### src/rtl/tone_detector.sv
// Square-wave period meter and C4/E4/G4 note classifier with N-period confirmation.
// Optional duty-cycle qualification is built when TONE_DETECTOR_DUTY_CHECK_EN is defined.
module tone_detector #(
  parameter int unsigned clock_frequency      = 12000000,
  parameter int unsigned frequency_c4_mul_100 = 26163,
  parameter int unsigned frequency_e4_mul_100 = 32963,
  parameter int unsigned frequency_g4_mul_100 = 39200,
  parameter int unsigned tolerance_percent    = 2,
  parameter int unsigned confirm_periods      = 4,
  parameter int unsigned timeout_cycles       = 65535
) (
  input  logic        clock,
  input  logic        reset,
  input  logic        tone_in,
  output logic [16:0] period,
  output logic        period_valid,
  output logic [1:0]  note_code,
  output logic        note_valid,
  output logic        signal_lost
);

  localparam longint unsigned NOM_C4 = longint'(clock_frequency) * 100 / longint'(frequency_c4_mul_100);
  localparam longint unsigned NOM_E4 = longint'(clock_frequency) * 100 / longint'(frequency_e4_mul_100);
  localparam longint unsigned NOM_G4 = longint'(clock_frequency) * 100 / longint'(frequency_g4_mul_100);
  localparam longint unsigned DEL_C4 = NOM_C4 * tolerance_percent / 100;
  localparam longint unsigned DEL_E4 = NOM_E4 * tolerance_percent / 100;
  localparam longint unsigned DEL_G4 = NOM_G4 * tolerance_percent / 100;

  localparam logic [16:0] LO_C4 = 17'(NOM_C4 - DEL_C4);
  localparam logic [16:0] HI_C4 = 17'(NOM_C4 + DEL_C4);
  localparam logic [16:0] LO_E4 = 17'(NOM_E4 - DEL_E4);
  localparam logic [16:0] HI_E4 = 17'(NOM_E4 + DEL_E4);
  localparam logic [16:0] LO_G4 = 17'(NOM_G4 - DEL_G4);
  localparam logic [16:0] HI_G4 = 17'(NOM_G4 + DEL_G4);

  localparam logic [16:0] TIMEOUT = 17'(timeout_cycles);
  localparam logic [3:0]  CONFIRM = 4'(confirm_periods);

  localparam logic [0:0] IDLE    = 1'b0;
  localparam logic [0:0] MEASURE = 1'b1;

  logic [0:0]  state_q, state_d;
  logic [2:0]  sync_q, sync_d;
  logic [16:0] cnt_q, cnt_d;
  logic [16:0] period_q, period_d;
  logic        period_valid_q, period_valid_d;
  logic [1:0]  note_code_q, note_code_d;
  logic        note_valid_q, note_valid_d;
  logic [3:0]  match_q, match_d;
  logic [1:0]  prev_cls_q, prev_cls_d;
  logic        rise;
  logic [1:0]  cls;
  logic        duty_ok;

`ifdef TONE_DETECTOR_DUTY_CHECK_EN
  logic [16:0] high_q, high_d;
  logic [18:0] twice_high;
  logic [18:0] per_ext;
  logic [18:0] duty_err;

  // Measured period is cnt_q cycles; the high counter spans exactly the same cycles.
  always_comb begin
    twice_high = {1'b0, high_q, 1'b0};
    per_ext    = {2'b00, cnt_q};
    duty_err   = (twice_high >= per_ext) ? (twice_high - per_ext) : (per_ext - twice_high);
    duty_ok    = (duty_err <= (per_ext >> 3));
  end
`else
  assign duty_ok = 1'b1;
`endif

  assign rise = sync_q[1] & ~sync_q[2];

  always_comb begin
    cls = 2'd0;
    if (cnt_q >= LO_C4 && cnt_q <= HI_C4)      cls = 2'd1;
    else if (cnt_q >= LO_E4 && cnt_q <= HI_E4) cls = 2'd2;
    else if (cnt_q >= LO_G4 && cnt_q <= HI_G4) cls = 2'd3;
    if (!duty_ok) cls = 2'd0;
  end

  always_comb begin
    sync_d         = {sync_q[1:0], tone_in};
    state_d        = state_q;
    cnt_d          = cnt_q;
    period_d       = period_q;
    period_valid_d = 1'b0;
    note_code_d    = note_code_q;
    note_valid_d   = note_valid_q;
    match_d        = match_q;
    prev_cls_d     = prev_cls_q;
`ifdef TONE_DETECTOR_DUTY_CHECK_EN
    high_d         = high_q;
`endif
    case (state_q)
      IDLE: begin
        cnt_d = '0;
`ifdef TONE_DETECTOR_DUTY_CHECK_EN
        high_d = '0;
`endif
        if (rise) begin
          state_d = MEASURE;
          cnt_d   = 17'd1;
`ifdef TONE_DETECTOR_DUTY_CHECK_EN
          high_d  = 17'd1;
`endif
        end
      end
      MEASURE: begin
        if (rise) begin
          // An edge coinciding with timeout is still a measurement (period = TIMEOUT).
          period_d       = cnt_q;
          period_valid_d = 1'b1;
          cnt_d          = 17'd1;
`ifdef TONE_DETECTOR_DUTY_CHECK_EN
          high_d         = 17'd1;
`endif
          prev_cls_d     = cls;
          if (cls == 2'd0) begin
            match_d      = '0;
            note_valid_d = 1'b0;
            note_code_d  = 2'd0;
          end else begin
            if (cls == prev_cls_q) match_d = (match_q >= CONFIRM) ? CONFIRM : match_q + 4'd1;
            else                   match_d = 4'd1;
            note_valid_d = (match_d == CONFIRM);
            note_code_d  = (match_d == CONFIRM) ? cls : 2'd0;
          end
        end else if (cnt_q == TIMEOUT) begin
          state_d      = IDLE;
          cnt_d        = '0;
          note_valid_d = 1'b0;
          note_code_d  = 2'd0;
          match_d      = '0;
          prev_cls_d   = 2'd0;
`ifdef TONE_DETECTOR_DUTY_CHECK_EN
          high_d       = '0;
`endif
        end else begin
          cnt_d = cnt_q + 17'd1;
`ifdef TONE_DETECTOR_DUTY_CHECK_EN
          high_d = high_q + {16'd0, sync_q[1]};
`endif
        end
      end
      default: state_d = IDLE;
    endcase
  end

  always_ff @(posedge clock or posedge reset) begin
    if (reset) begin
      state_q        <= IDLE;
      sync_q         <= '0;
      cnt_q          <= '0;
      period_q       <= '0;
      period_valid_q <= 1'b0;
      note_code_q    <= '0;
      note_valid_q   <= 1'b0;
      match_q        <= '0;
      prev_cls_q     <= '0;
`ifdef TONE_DETECTOR_DUTY_CHECK_EN
      high_q         <= '0;
`endif
    end else begin
      state_q        <= state_d;
      sync_q         <= sync_d;
      cnt_q          <= cnt_d;
      period_q       <= period_d;
      period_valid_q <= period_valid_d;
      note_code_q    <= note_code_d;
      note_valid_q   <= note_valid_d;
      match_q        <= match_d;
      prev_cls_q     <= prev_cls_d;
`ifdef TONE_DETECTOR_DUTY_CHECK_EN
      high_q         <= high_d;
`endif
    end
  end

  assign period       = period_q;
  assign period_valid = period_valid_q;
  assign note_code    = note_code_q;
  assign note_valid   = note_valid_q;
  assign signal_lost  = (state_q == IDLE);

endmodule
### config.mk
export PLATFORM = ihp-sg13g2
export DESIGN_NAME = tone_detector
export DESIGN_NICKNAME = d
export VERILOG_FILES = /design/src/rtl/tone_detector.sv
export SDC_FILE = /design/constraint.sdc
export NUM_CORES = 1
export LEC_CHECK = 0
export ABC_AREA = 1
export BUFFER_PORTS_ARGS = -buffer_cell sg13g2_buf_2
export CAP_MARGIN = 20
export CORE_MARGIN = 20
export CORE_UTILIZATION = 50
export DETAILED_ROUTE_END_ITERATION = 8
export PLACE_DENSITY = 0.68
export RECOVER_POWER = 25
export SYNTH_ARGS = -nofsm -noshare
export SYNTH_HDL_FRONTEND = slang
export SYNTH_SLANG_ARGS = --single-unit
export TNS_END_PERCENT = 10
### constraint.sdc
create_clock -name clock -period 1.4 [get_ports clock]
set_input_delay 0.07 -clock clock [delete_from_list [all_inputs] [get_ports clock]]
set_output_delay 0.07 -clock clock [all_outputs]
set_load 0.1 [all_outputs]
==> flow_metrics.tcl, run 1 <==
set metrics [dict create \
    timing.critical_path.cells "nand2_2, nor3_2, and2_2, nand2b_2, nor2_2, nand3_1, nor3_2, nand2_2, nand2_2, inv_4, a21o_1" \
    post_route_cells_drive_above_1_share_pct 19.6 \
    grt.metal4_usage_pct 0 \
    final_area_um2 4570 \
    drc 0 \
    metal3_wirelength_um 2980 \
    timing.final.crit_period_ns 1.30 \
    worstHoldPathType "primary input to asynchronous set/reset pin" \
    avgRoutedWirePerCell_um 19.7 \
    timing.final.hold_violations 0 \
    synth.ff_latch_count 46 \
    fp.dieW_um 130 \
    tritoncts_clock_tree "done" \
    p_leak_uw 0.213 \
    floorplan.initialDensity_pct 51.8 \
    grt_pass1_wl_um 10600 \
    post_route_metal2_wirelength_um 3270 \
    cell_accounting_for_the_most_synthesized_area "dfrbpq_1" \
    ys_types 24 \
    clockRootBuffer "buf_4" \
    synth_fp_nets 267 \
    critical_path.slowest_cell "dfrbpq_2" \
    antenna_found_initial 0 \
    outcome "completed" \
    final_core_utilization_pct 58.9 \
    cp_data_required_time_ns 1.51 \
    clk_path_buf_depth 2 \
    netlist_instances 264 \
    post-layout-total-power_uw 2960 \
    placeableCoreArea_um2 7760 \
    cts_inserted_buffers 9 \
    floorplan.die.height_um 130 \
    number_of_global_route_vias_before_repair 1907 \
    n_antenna_cell 0 \
    drv.max_cap_violation_count 0 \
    slew_viol_final 0 \
    globalplace.congestion 0.509 \
    drt_iter0_markers 81 \
    gr-total-overflow 0 \
    top_level_ports 25 \
    global_route.usage.metal2_pct 12.9 \
    layout.nets 324 \
    timing.critical_path.from_type "register" \
    hpwlAfterDp_um 5040 \
    tapcell.inserted 0 \
    max_stage_delay_ns 0.22 \
    post-synth-top-area-fraction_pct 56.1 \
    worstPathMaxFanout 6 \
    finalWirelength_um 6330 \
    grt_util_all_layers_pct 5.45 \
    gr-usage-metal3_pct 9.35 \
    post_layout_nonfiller_instances 321 \
    clock_insertion_delay_at_the_later_pin_of_the_skew_report_ns 0.23 \
    antenna_violating_nets_post_route 0 \
    worst-endpoint-arrival_ns 1.41 \
    post_synth_instance_area_um2 4020 \
    yosysSeqAreaShare_pct 56.1 \
    crit_path_frequent_cell "nand2_2" \
    floorplan.rows 23 \
    finalSetupViolations 0 \
    postSynthAreaPerCell_um2 15.2 \
    max-slew-margin-rel_pct 91.3 \
    dp_cells 305 \
    tritoncts_num_sinks 46 \
    critical_path_end_type "register" \
    h-tree-depth 3 \
    clkSlewWorstSetupHoldPaths_ns 0.04 \
    worstSetupPathType "register to register" \
    worst_pin_slew_ns 0.218 \
    power.ir.vdd_worst_uv 5750 \
    drt_first_pass_iters 4 \
    most_area_consuming_cells_after_synthesis "dfrbpq_1 (56%), nor2_1 (8.3%), nand2_1 (7.8%)" \
    top_usage_layer "Metal2" \
    pwr_dens_nw_per_um2 648 \
    input_output_buffers 24 \
    placed_area_um2 4370 \
    max_fanout_violation_count 0 \
    die_area_um2 16800 \
    metal4_length_um 76 \
    vias 1811 \
    fmax_mhz 771 \
    grt_start_max_net_pins 9 \
    finalClockSkew_ns 0.00230 \
    flow.area_growth_from_synthesis_pct 13.9 \
    post-route-period-util_pct 92.7 \
    routed_via_density 5.64 \
    yosysWarningCount 1 \
]
area by class of cell:
cell class                      instances  area, um^2
Clock inverter                          2        10.9
Sequential cell                        46        2270
Multi-Input combinational cell        177        1520
Timing Repair Buffer                   51         428
Fill cell                             454        3190
Inverter                               36         210
Clock buffer                            9         131
where the power goes:
part	total [uW]	switching, uW	internal, uW
sequential	1960	45.6	1910
combinational	500	393	107
clock	509	268	240
routing by layer:
layer,share of wire [%],vias up
Metal5,0,-
Metal2,52,796
Metal3,47,20
Metal1,-,995
Metal4,1.2,0
through the flow:
step | worst slack (ns) | TNS (ns) | hold WS [ns]
finish | 0.103 | 0 | 0.145
global route | -0.00800 | -0.00800 | 0.152
CTS | 0.0625 | 0 | 0.148
detailed placement | 0.0754 | 0 | 0.161
global placement | 0.102 | 0 | 0.161
floorplan | 0.145 | 0 | 0.102
sequential cells by signal, summed over array words and instances, names as in the netlist:
name          count
sync_q            3
cnt_q            17
period_valid      1
state_q           1
match_q           3
note_code         2
period           17
prev_cls_q        2
logic make-up after synthesis:
family	Yosys count	share of synthesized area (%)
simple gates	143	29.4
flops	46	56.1
buf+inv	41	6.14
compound gates	31	7.09
mux	2	0.903
xor+xnor	1	0.361
path summary, 6_finish.rpt:
check	start	end	slack [ns]	cells past startpoint
min reg2reg	sync_q[0]	sync_q[1]	0.20	0
max	cnt_q[4]	prev_cls_q[0]	0.10	11
max in group asynchronous	reset	period[1]	0.75	4
max reg2reg	cnt_q[4]	prev_cls_q[0]	0.10	11
min in group clock	sync_q[0]	sync_q[1]	0.20	0
min	reset	cnt_q[12]	0.15	2
synthesized netlist by cell type:
cell and count:
nor2b_1 1, nor3_2 2, nand4_1 1, nor2_1 46
inv_1 32, nand3b_1 1, and2_2 1, inv_4 2
nor2b_2 1, a21o_1 1, nor3_1 22, xnor2_1 1
nand2b_2 1, nor4_1 1, nand2_1 43, o21ai_1 9
inv_2 2, dfrbpq_1 46, buf_1 5, nand3_1 16
a21oi_1 21, nor2_2 2, nand2_2 5, mux2_1 2
timing repair:
item	in CTS	in global routing
hold endpoints to repair	1	0
hold buffers	1	0
setup endpoints to repair	0	6
setup buffers	0	4
gates resized for setup	0	11
cells in the final DEF (no fill, tap or decap), types with 2 or more instances in the layout:
master / instances
mux2_1: 2
nand2_1: 42
inv_1: 34
nand2_2: 6
o21ai_1: 9
inv_4: 2
nor3_2: 2
dfrbpq_1: 37
nor3_1: 22
nand3_1: 16
a21oi_1: 21
inv_2: 2
nor2_2: 3
buf_2: 27
nor2_1: 45
dfrbpq_2: 9
buf_1: 23
buf_4: 9
critical path, delay by kind of cell (launching register included):
family / cells / cell delay [ns]
buf+inv: 1 / 0.04
flops: 1 / 0.22
simple gates: 9 / 0.82
compound gates: 1 / 0.10
(Power assumes the default switching activity.)
==> inputs of run 2 (changes only) <==
--- a/config.mk
+++ b/config.mk
@@ -11,7 +11,7 @@
 export CORE_MARGIN = 20
 export CORE_UTILIZATION = 50
 export DETAILED_ROUTE_END_ITERATION = 8
-export PLACE_DENSITY = 0.68
+export PLACE_DENSITY = 0.78
 export RECOVER_POWER = 25
 export SYNTH_ARGS = -nofsm -noshare
 export SYNTH_HDL_FRONTEND = slang
==> run 2 against run 1 <==
Clock skew grew 0.0012 ns. Largest power group unchanged. First-iteration DRC count is 89% higher. Highest routed layer unchanged. Sequential cell count did not move. Combinational power up 2%. Final cell count down 0.31%. Largest cell class unchanged. Sequential share of layout area decreased by 0.35 points. Via count increased by 2.2%. Die area did not move. Non-clock buffer count fell by 1. Clock-buffer cell count is the same. Critical path depth unchanged. Cell area grew 0.79%.
==> flow_metrics.tcl, run 2 (synthesis results as in run 1) <==
set metrics [dict create \
    dp_cells 303 \
    globalplace.congestion 0.500 \
    drv.max_cap_violation_count 0 \
    layout.cells.most_common "nor2_1" \
    post_layout_nonfiller_instances 320 \
    worstPathMaxFanout 6 \
    max_stage_delay_ns 0.22 \
    fp.dieW_um 130 \
    routed_via_density 5.78 \
    cts_inserted_buffers 9 \
    timing.final.crit_period_ns 1.34 \
    grt_pass1_wl_um 10800 \
    worstSetupPathType "register to register" \
    timing.critical_path.from_type "register" \
    h-tree-depth 3 \
    floorplan.initialDensity_pct 51.8 \
    crit_buf_inv 1 \
    vias 1851 \
    worst_flop_to_flop_path_startpoint "cnt_q[3]" \
    max-slew-margin-rel_pct 91.3 \
    worst-endpoint-arrival_ns 1.46 \
    pwr_dens_nw_per_um2 646 \
    final_core_utilization_pct 59.4 \
    tritoncts_clock_tree "done" \
    critical_path.slowest_cell "dfrbpq_2" \
    hpwlAfterDp_um 5170 \
    finalSetupViolations 0 \
    floorplan.rows 23 \
    outcome "completed" \
    final_cell_mix "nor2_1 (42), nand2_1 (36), dfrbpq_1 (36)" \
    hold_slack_ns 0.197 \
    drt_iter0_markers 153 \
    worstHoldPathType "register to register" \
    number_of_global_route_vias_before_repair 1872 \
    grt_util_all_layers_pct 5.58 \
    power.ir.vdd_worst_uv 3370 \
    grt_setup_unrepaired "yes" \
    tritoncts_num_sinks 46 \
    die_area_um2 16800 \
    finalWirelength_um 6780 \
    gr-total-overflow 0 \
    hold_path_startpoint "sync_q[0]" \
    n_antenna_cell 0 \
    post-route-period-util_pct 95.9 \
    slew_viol_final 0 \
    max_fanout_violation_count 0 \
    top_level_ports 25 \
    worst_pin_slew_ns 0.219 \
    timing.final.hold_violations 0 \
    critical_path_end_type "register" \
    drt_first_pass_iters 4 \
    antenna_found_initial 0 \
    tapcell.inserted 0 \
    p_leak_uw 0.219 \
    fmax_mhz 745 \
    input_output_buffers 24 \
    post_route_cells_drive_above_1_share_pct 23.8 \
    drc 0 \
    clkSlewWorstSetupHoldPaths_ns 0.04 \
    cp_top_family "simple AND/OR/NAND/NOR gates" \
    finalClockSkew_ns 0.00351 \
    layout.nets 323 \
    timing.critical_path.cells "nand2_2, nor3_2, and2_2, nand2b_2, nor2_2, nand3_1, nor3_2, nand2_2, nand2_2, inv_4, a21o_1" \
    cp_data_required_time_ns 1.52 \
    clock_insertion_delay_at_the_later_pin_of_the_skew_report_ns 0.23 \
    floorplan.die.height_um 130 \
    antenna_violating_nets_post_route 0 \
    flow.area_growth_from_synthesis_pct 14.8 \
    critPathLaunch "cnt_q[3]" \
    clockRootBuffer "buf_4" \
    grt_start_max_net_pins 9 \
    crit_path_frequent_cell "nand2_2" \
    layout.filler_cells 412 \
    clk_path_buf_depth 2 \
    placeableCoreArea_um2 7760 \
    avgRoutedWirePerCell_um 21.2 \
]
run 2: path summary, 6_finish.rpt:
check                      cells after the start  slack [ns]       endpoint
hold reg to reg                                0        0.20      sync_q[1]
max in group asynchronous                      4        0.74      period[5]
hold / removal                                 0        0.20      sync_q[1]
min in group asynchronous                      2        0.22      sync_q[0]
setup reg to reg                              11        0.06  prev_cls_q[0]
setup / recovery                              11        0.06  prev_cls_q[0]
run 2: timing repair:
item                                    in CTS  in global routing
gates resized for setup                      0                 26
endpoints found under the hold margin        1                  0
setup buffers                                0                  5
endpoints found under the setup margin       0                  6
hold buffers                                 1                  0
run 2: power breakdown:
part           total, uW  switching (uW)  internal, uW
combinational        508             398           110
clock                509             269           240
sequential          1960            51.1          1910
run 2: layout make-up:
type,instances,area [um^2],share of cell area [%]
Clock buffer,9,131,2.83
Clock inverter,2,10.9,0.236
Inverter,36,218,4.72
Multi-Input combinational cell,177,1560,33.9
Sequential cell,46,2270,49.3
Timing Repair Buffer,50,417,9.05
run 2: metal layers:
layer / up-vias / wire length, um / GRT usage [%]
Metal2: 817 / 3530 / 14.0
Metal3: 39 / 3080 / 8.93
Metal4: 0 / 173 / 0.0834
Metal1: 995 / - / -
Metal5: - / 0 / 0
run 2: through the flow:
step                      instance area (um^2)  power, uW  TNS [ns]  setup WS [ns]
final                                     4610       2980         0         0.0575
after global routing                      4610       3090   -0.0563        -0.0246
after CTS                                 4510       2980         0         0.0461
after detailed placement                  4350       2480         0         0.0888
after global placement                    4350       2470         0         0.0948
after floorplan                           4020       2360         0          0.145
run 2: worst reg2reg max path, stage delays in order, from the launching register on:
cell and delay, ns:
dfrbpq_2 0.22, nand2_2 0.07, nor3_2 0.13, and2_2 0.16
nand2b_2 0.07, nor2_2 0.07, nand3_1 0.12, nor3_2 0.12
nand2_2 0.07, nand2_2 0.05, inv_4 0.04, a21o_1 0.11
==> inputs of run 3 (changes only) <==
--- a/config.mk
+++ b/config.mk
@@ -11,6 +11,7 @@
 export CORE_MARGIN = 20
 export CORE_UTILIZATION = 50
 export DETAILED_ROUTE_END_ITERATION = 8
+export GPL_TIMING_DRIVEN = 0
 export PLACE_DENSITY = 0.78
 export RECOVER_POWER = 25
 export SYNTH_ARGS = -nofsm -noshare
==> run 3 against run 2 <==
Via count is 1.1% lower. Utilization decreased by 0.35 points. Die area unchanged. Sequential power about the same. Global-route usage grew 0.29 points. Final cell count down 0.63%. Sequential share of layout area grew 0.29 points. Critical path type unchanged.
==> flow_metrics.tcl, run 3 (synthesis results as in run 1) <==
set metrics [dict create \
    outcome "completed" \
    finalWirelength_um 6960 \
    avgRoutedWirePerCell_um 21.9 \
    drc 0 \
    antenna_found_initial 0 \
    post-route-period-util_pct 96.8 \
    timing.final.crit_period_ns 1.36 \
    grt_pass1_wl_um 11400 \
    floorplan.die.height_um 130 \
    top_level_ports 25 \
    globalplace.congestion 0.498 \
    tritoncts_clock_tree "done" \
    routed_via_density 5.76 \
    finalClockSkew_ns 0.00613 \
    multi_input_comb_area_um2 1550 \
    tritoncts_num_sinks 46 \
    worstHoldPathType "register to register" \
    max-slew-margin-rel_pct 90.5 \
    timing.final.hold_violations 0 \
    timing.final.ws_setup_ns 0.0444 \
    die_area_um2 16800 \
    post-layout-total-power_uw 2980 \
    pwr_dens_nw_per_um2 651 \
    dp_cells 300 \
    h-tree-depth 3 \
    worst_flop_to_flop_path_startpoint "cnt_q[4]" \
    grt_util_all_layers_pct 5.87 \
    drt_first_pass_iters 4 \
    n_antenna_cell 0 \
    grt_setup_unrepaired "yes" \
    hold_path_startpoint "sync_q[0]" \
    worstPathMaxFanout 6 \
    final_cell_mix "nor2_1 (44), nand2_1 (39), dfrbpq_1 (36)" \
    gr-total-overflow 0 \
    global_route.usage.metal2_pct 15.1 \
    number_of_global_route_vias_before_repair 1895 \
    cp_data_required_time_ns 1.51 \
    input_output_buffers 24 \
    layout.nets 321 \
    final_area_um2 4580 \
    placed_area_um2 4320 \
    worstSetupPathType "register to register" \
    power.ir.vdd_worst_uv 6830 \
    fp.dieW_um 130 \
    worst-endpoint-arrival_ns 1.47 \
    gr-usage-metal3_pct 9.16 \
    fmax_mhz 738 \
    top_usage_layer "Metal2" \
    tapcell.inserted 0 \
    clk_path_buf_depth 2 \
    floorplan.initialDensity_pct 51.8 \
    drt_iter0_markers 113 \
    grt_start_max_net_pins 9 \
    clkSlewWorstSetupHoldPaths_ns 0.05 \
    worst_pin_slew_ns 0.237 \
    antenna_violating_nets_post_route 0 \
    finalSetupViolations 0 \
    hpwlAfterDp_um 5390 \
    clockRootBuffer "buf_4" \
    p_leak_uw 0.223 \
    layout.cells.most_common "nor2_1" \
    slew_viol_final 0 \
    post_layout_nonfiller_instances 318 \
    hold_slack_ns 0.200 \
    register_area_um2 2270 \
    drv.max_cap_violation_count 0 \
    critical_path_end_type "register" \
    place_ws_ns -0.0540 \
    vias 1831 \
    clock_insertion_delay_at_the_later_pin_of_the_skew_report_ns 0.23 \
    flow.area_growth_from_synthesis_pct 14.1 \
    floorplan.rows 23 \
    layout.filler_cells 413 \
    max_fanout_violation_count 0 \
    cts_inserted_buffers 9 \
    placeableCoreArea_um2 7760 \
    post_route_cells_drive_above_1_share_pct 22.3 \
    critPathLaunch "cnt_q[4]" \
    timing.critical_path.from_type "register" \
    grt.metal4_usage_pct 0 \
    r2r_slack_ns 0.04 \
]
run 3: worst paths after layout:
kind	to	cells after the start
min in group asynchronous	cnt_q[7]	3
max	match_q[0]	12
max reg2reg	match_q[0]	12
min	sync_q[1]	0
min reg2reg	sync_q[1]	0
max in group asynchronous	cnt_q[14]	4
run 3: through the flow:
stage | util, % | setup TNS (ns)
after floorplan | - | 0
after global placement | 54.6 | -1.62
after detailed placement | 55.7 | -0.230
after CTS | 57.9 | 0
after global routing | 59.0 | -0.242
final | 59.0 | 0
run 3: area by class of cell:
| cell class | instances | area share, % |
|---|---|---|
| Clock inverter | 2 | 0.238 |
| Clock buffer | 9 | 2.85 |
| Sequential cell | 46 | 49.6 |
| Buffer | 5 | 0.792 |
| Timing Repair Buffer | 43 | 8.04 |
| Multi-Input combinational cell | 177 | 33.8 |
| Inverter | 36 | 4.71 |
run 3: where the power goes:
group          switching [uW]  internal [uW]  total [uW]
Clock                     277            240         518
Combinational             393            106         499
Sequential               57.2           1910        1970
Total                     727           2260        2980
run 3: critical path: stages, from the launching register on:
cell and delay, ns:
dfrbpq_2 0.22, nand2_2 0.08, nor3_2 0.11, and2_2 0.15, nand2b_2 0.06, nor2_2 0.07
nand3_1 0.12, nor3_2 0.14, nand2_2 0.07, nand2_2 0.06, inv_4 0.04, nand2_1 0.05
nand2_1 0.06
run 3: per-layer routing:
layer   wire length, um  vias up  part of all wire (%)
Metal1                -      992                     -
Metal2             3630      797                    52
Metal3             2970       38                    43
Metal4              309        4                   4.4
Metal5               52        -                  0.75
run 3: timing repair:
action                     in CTS  in global routing
hold buffers                    1                  0
hold endpoints to repair        1                  0
pin swaps                       0                  7
gates resized for setup         2                 20
setup buffers                   1                  5
setup endpoints to repair       6                 17
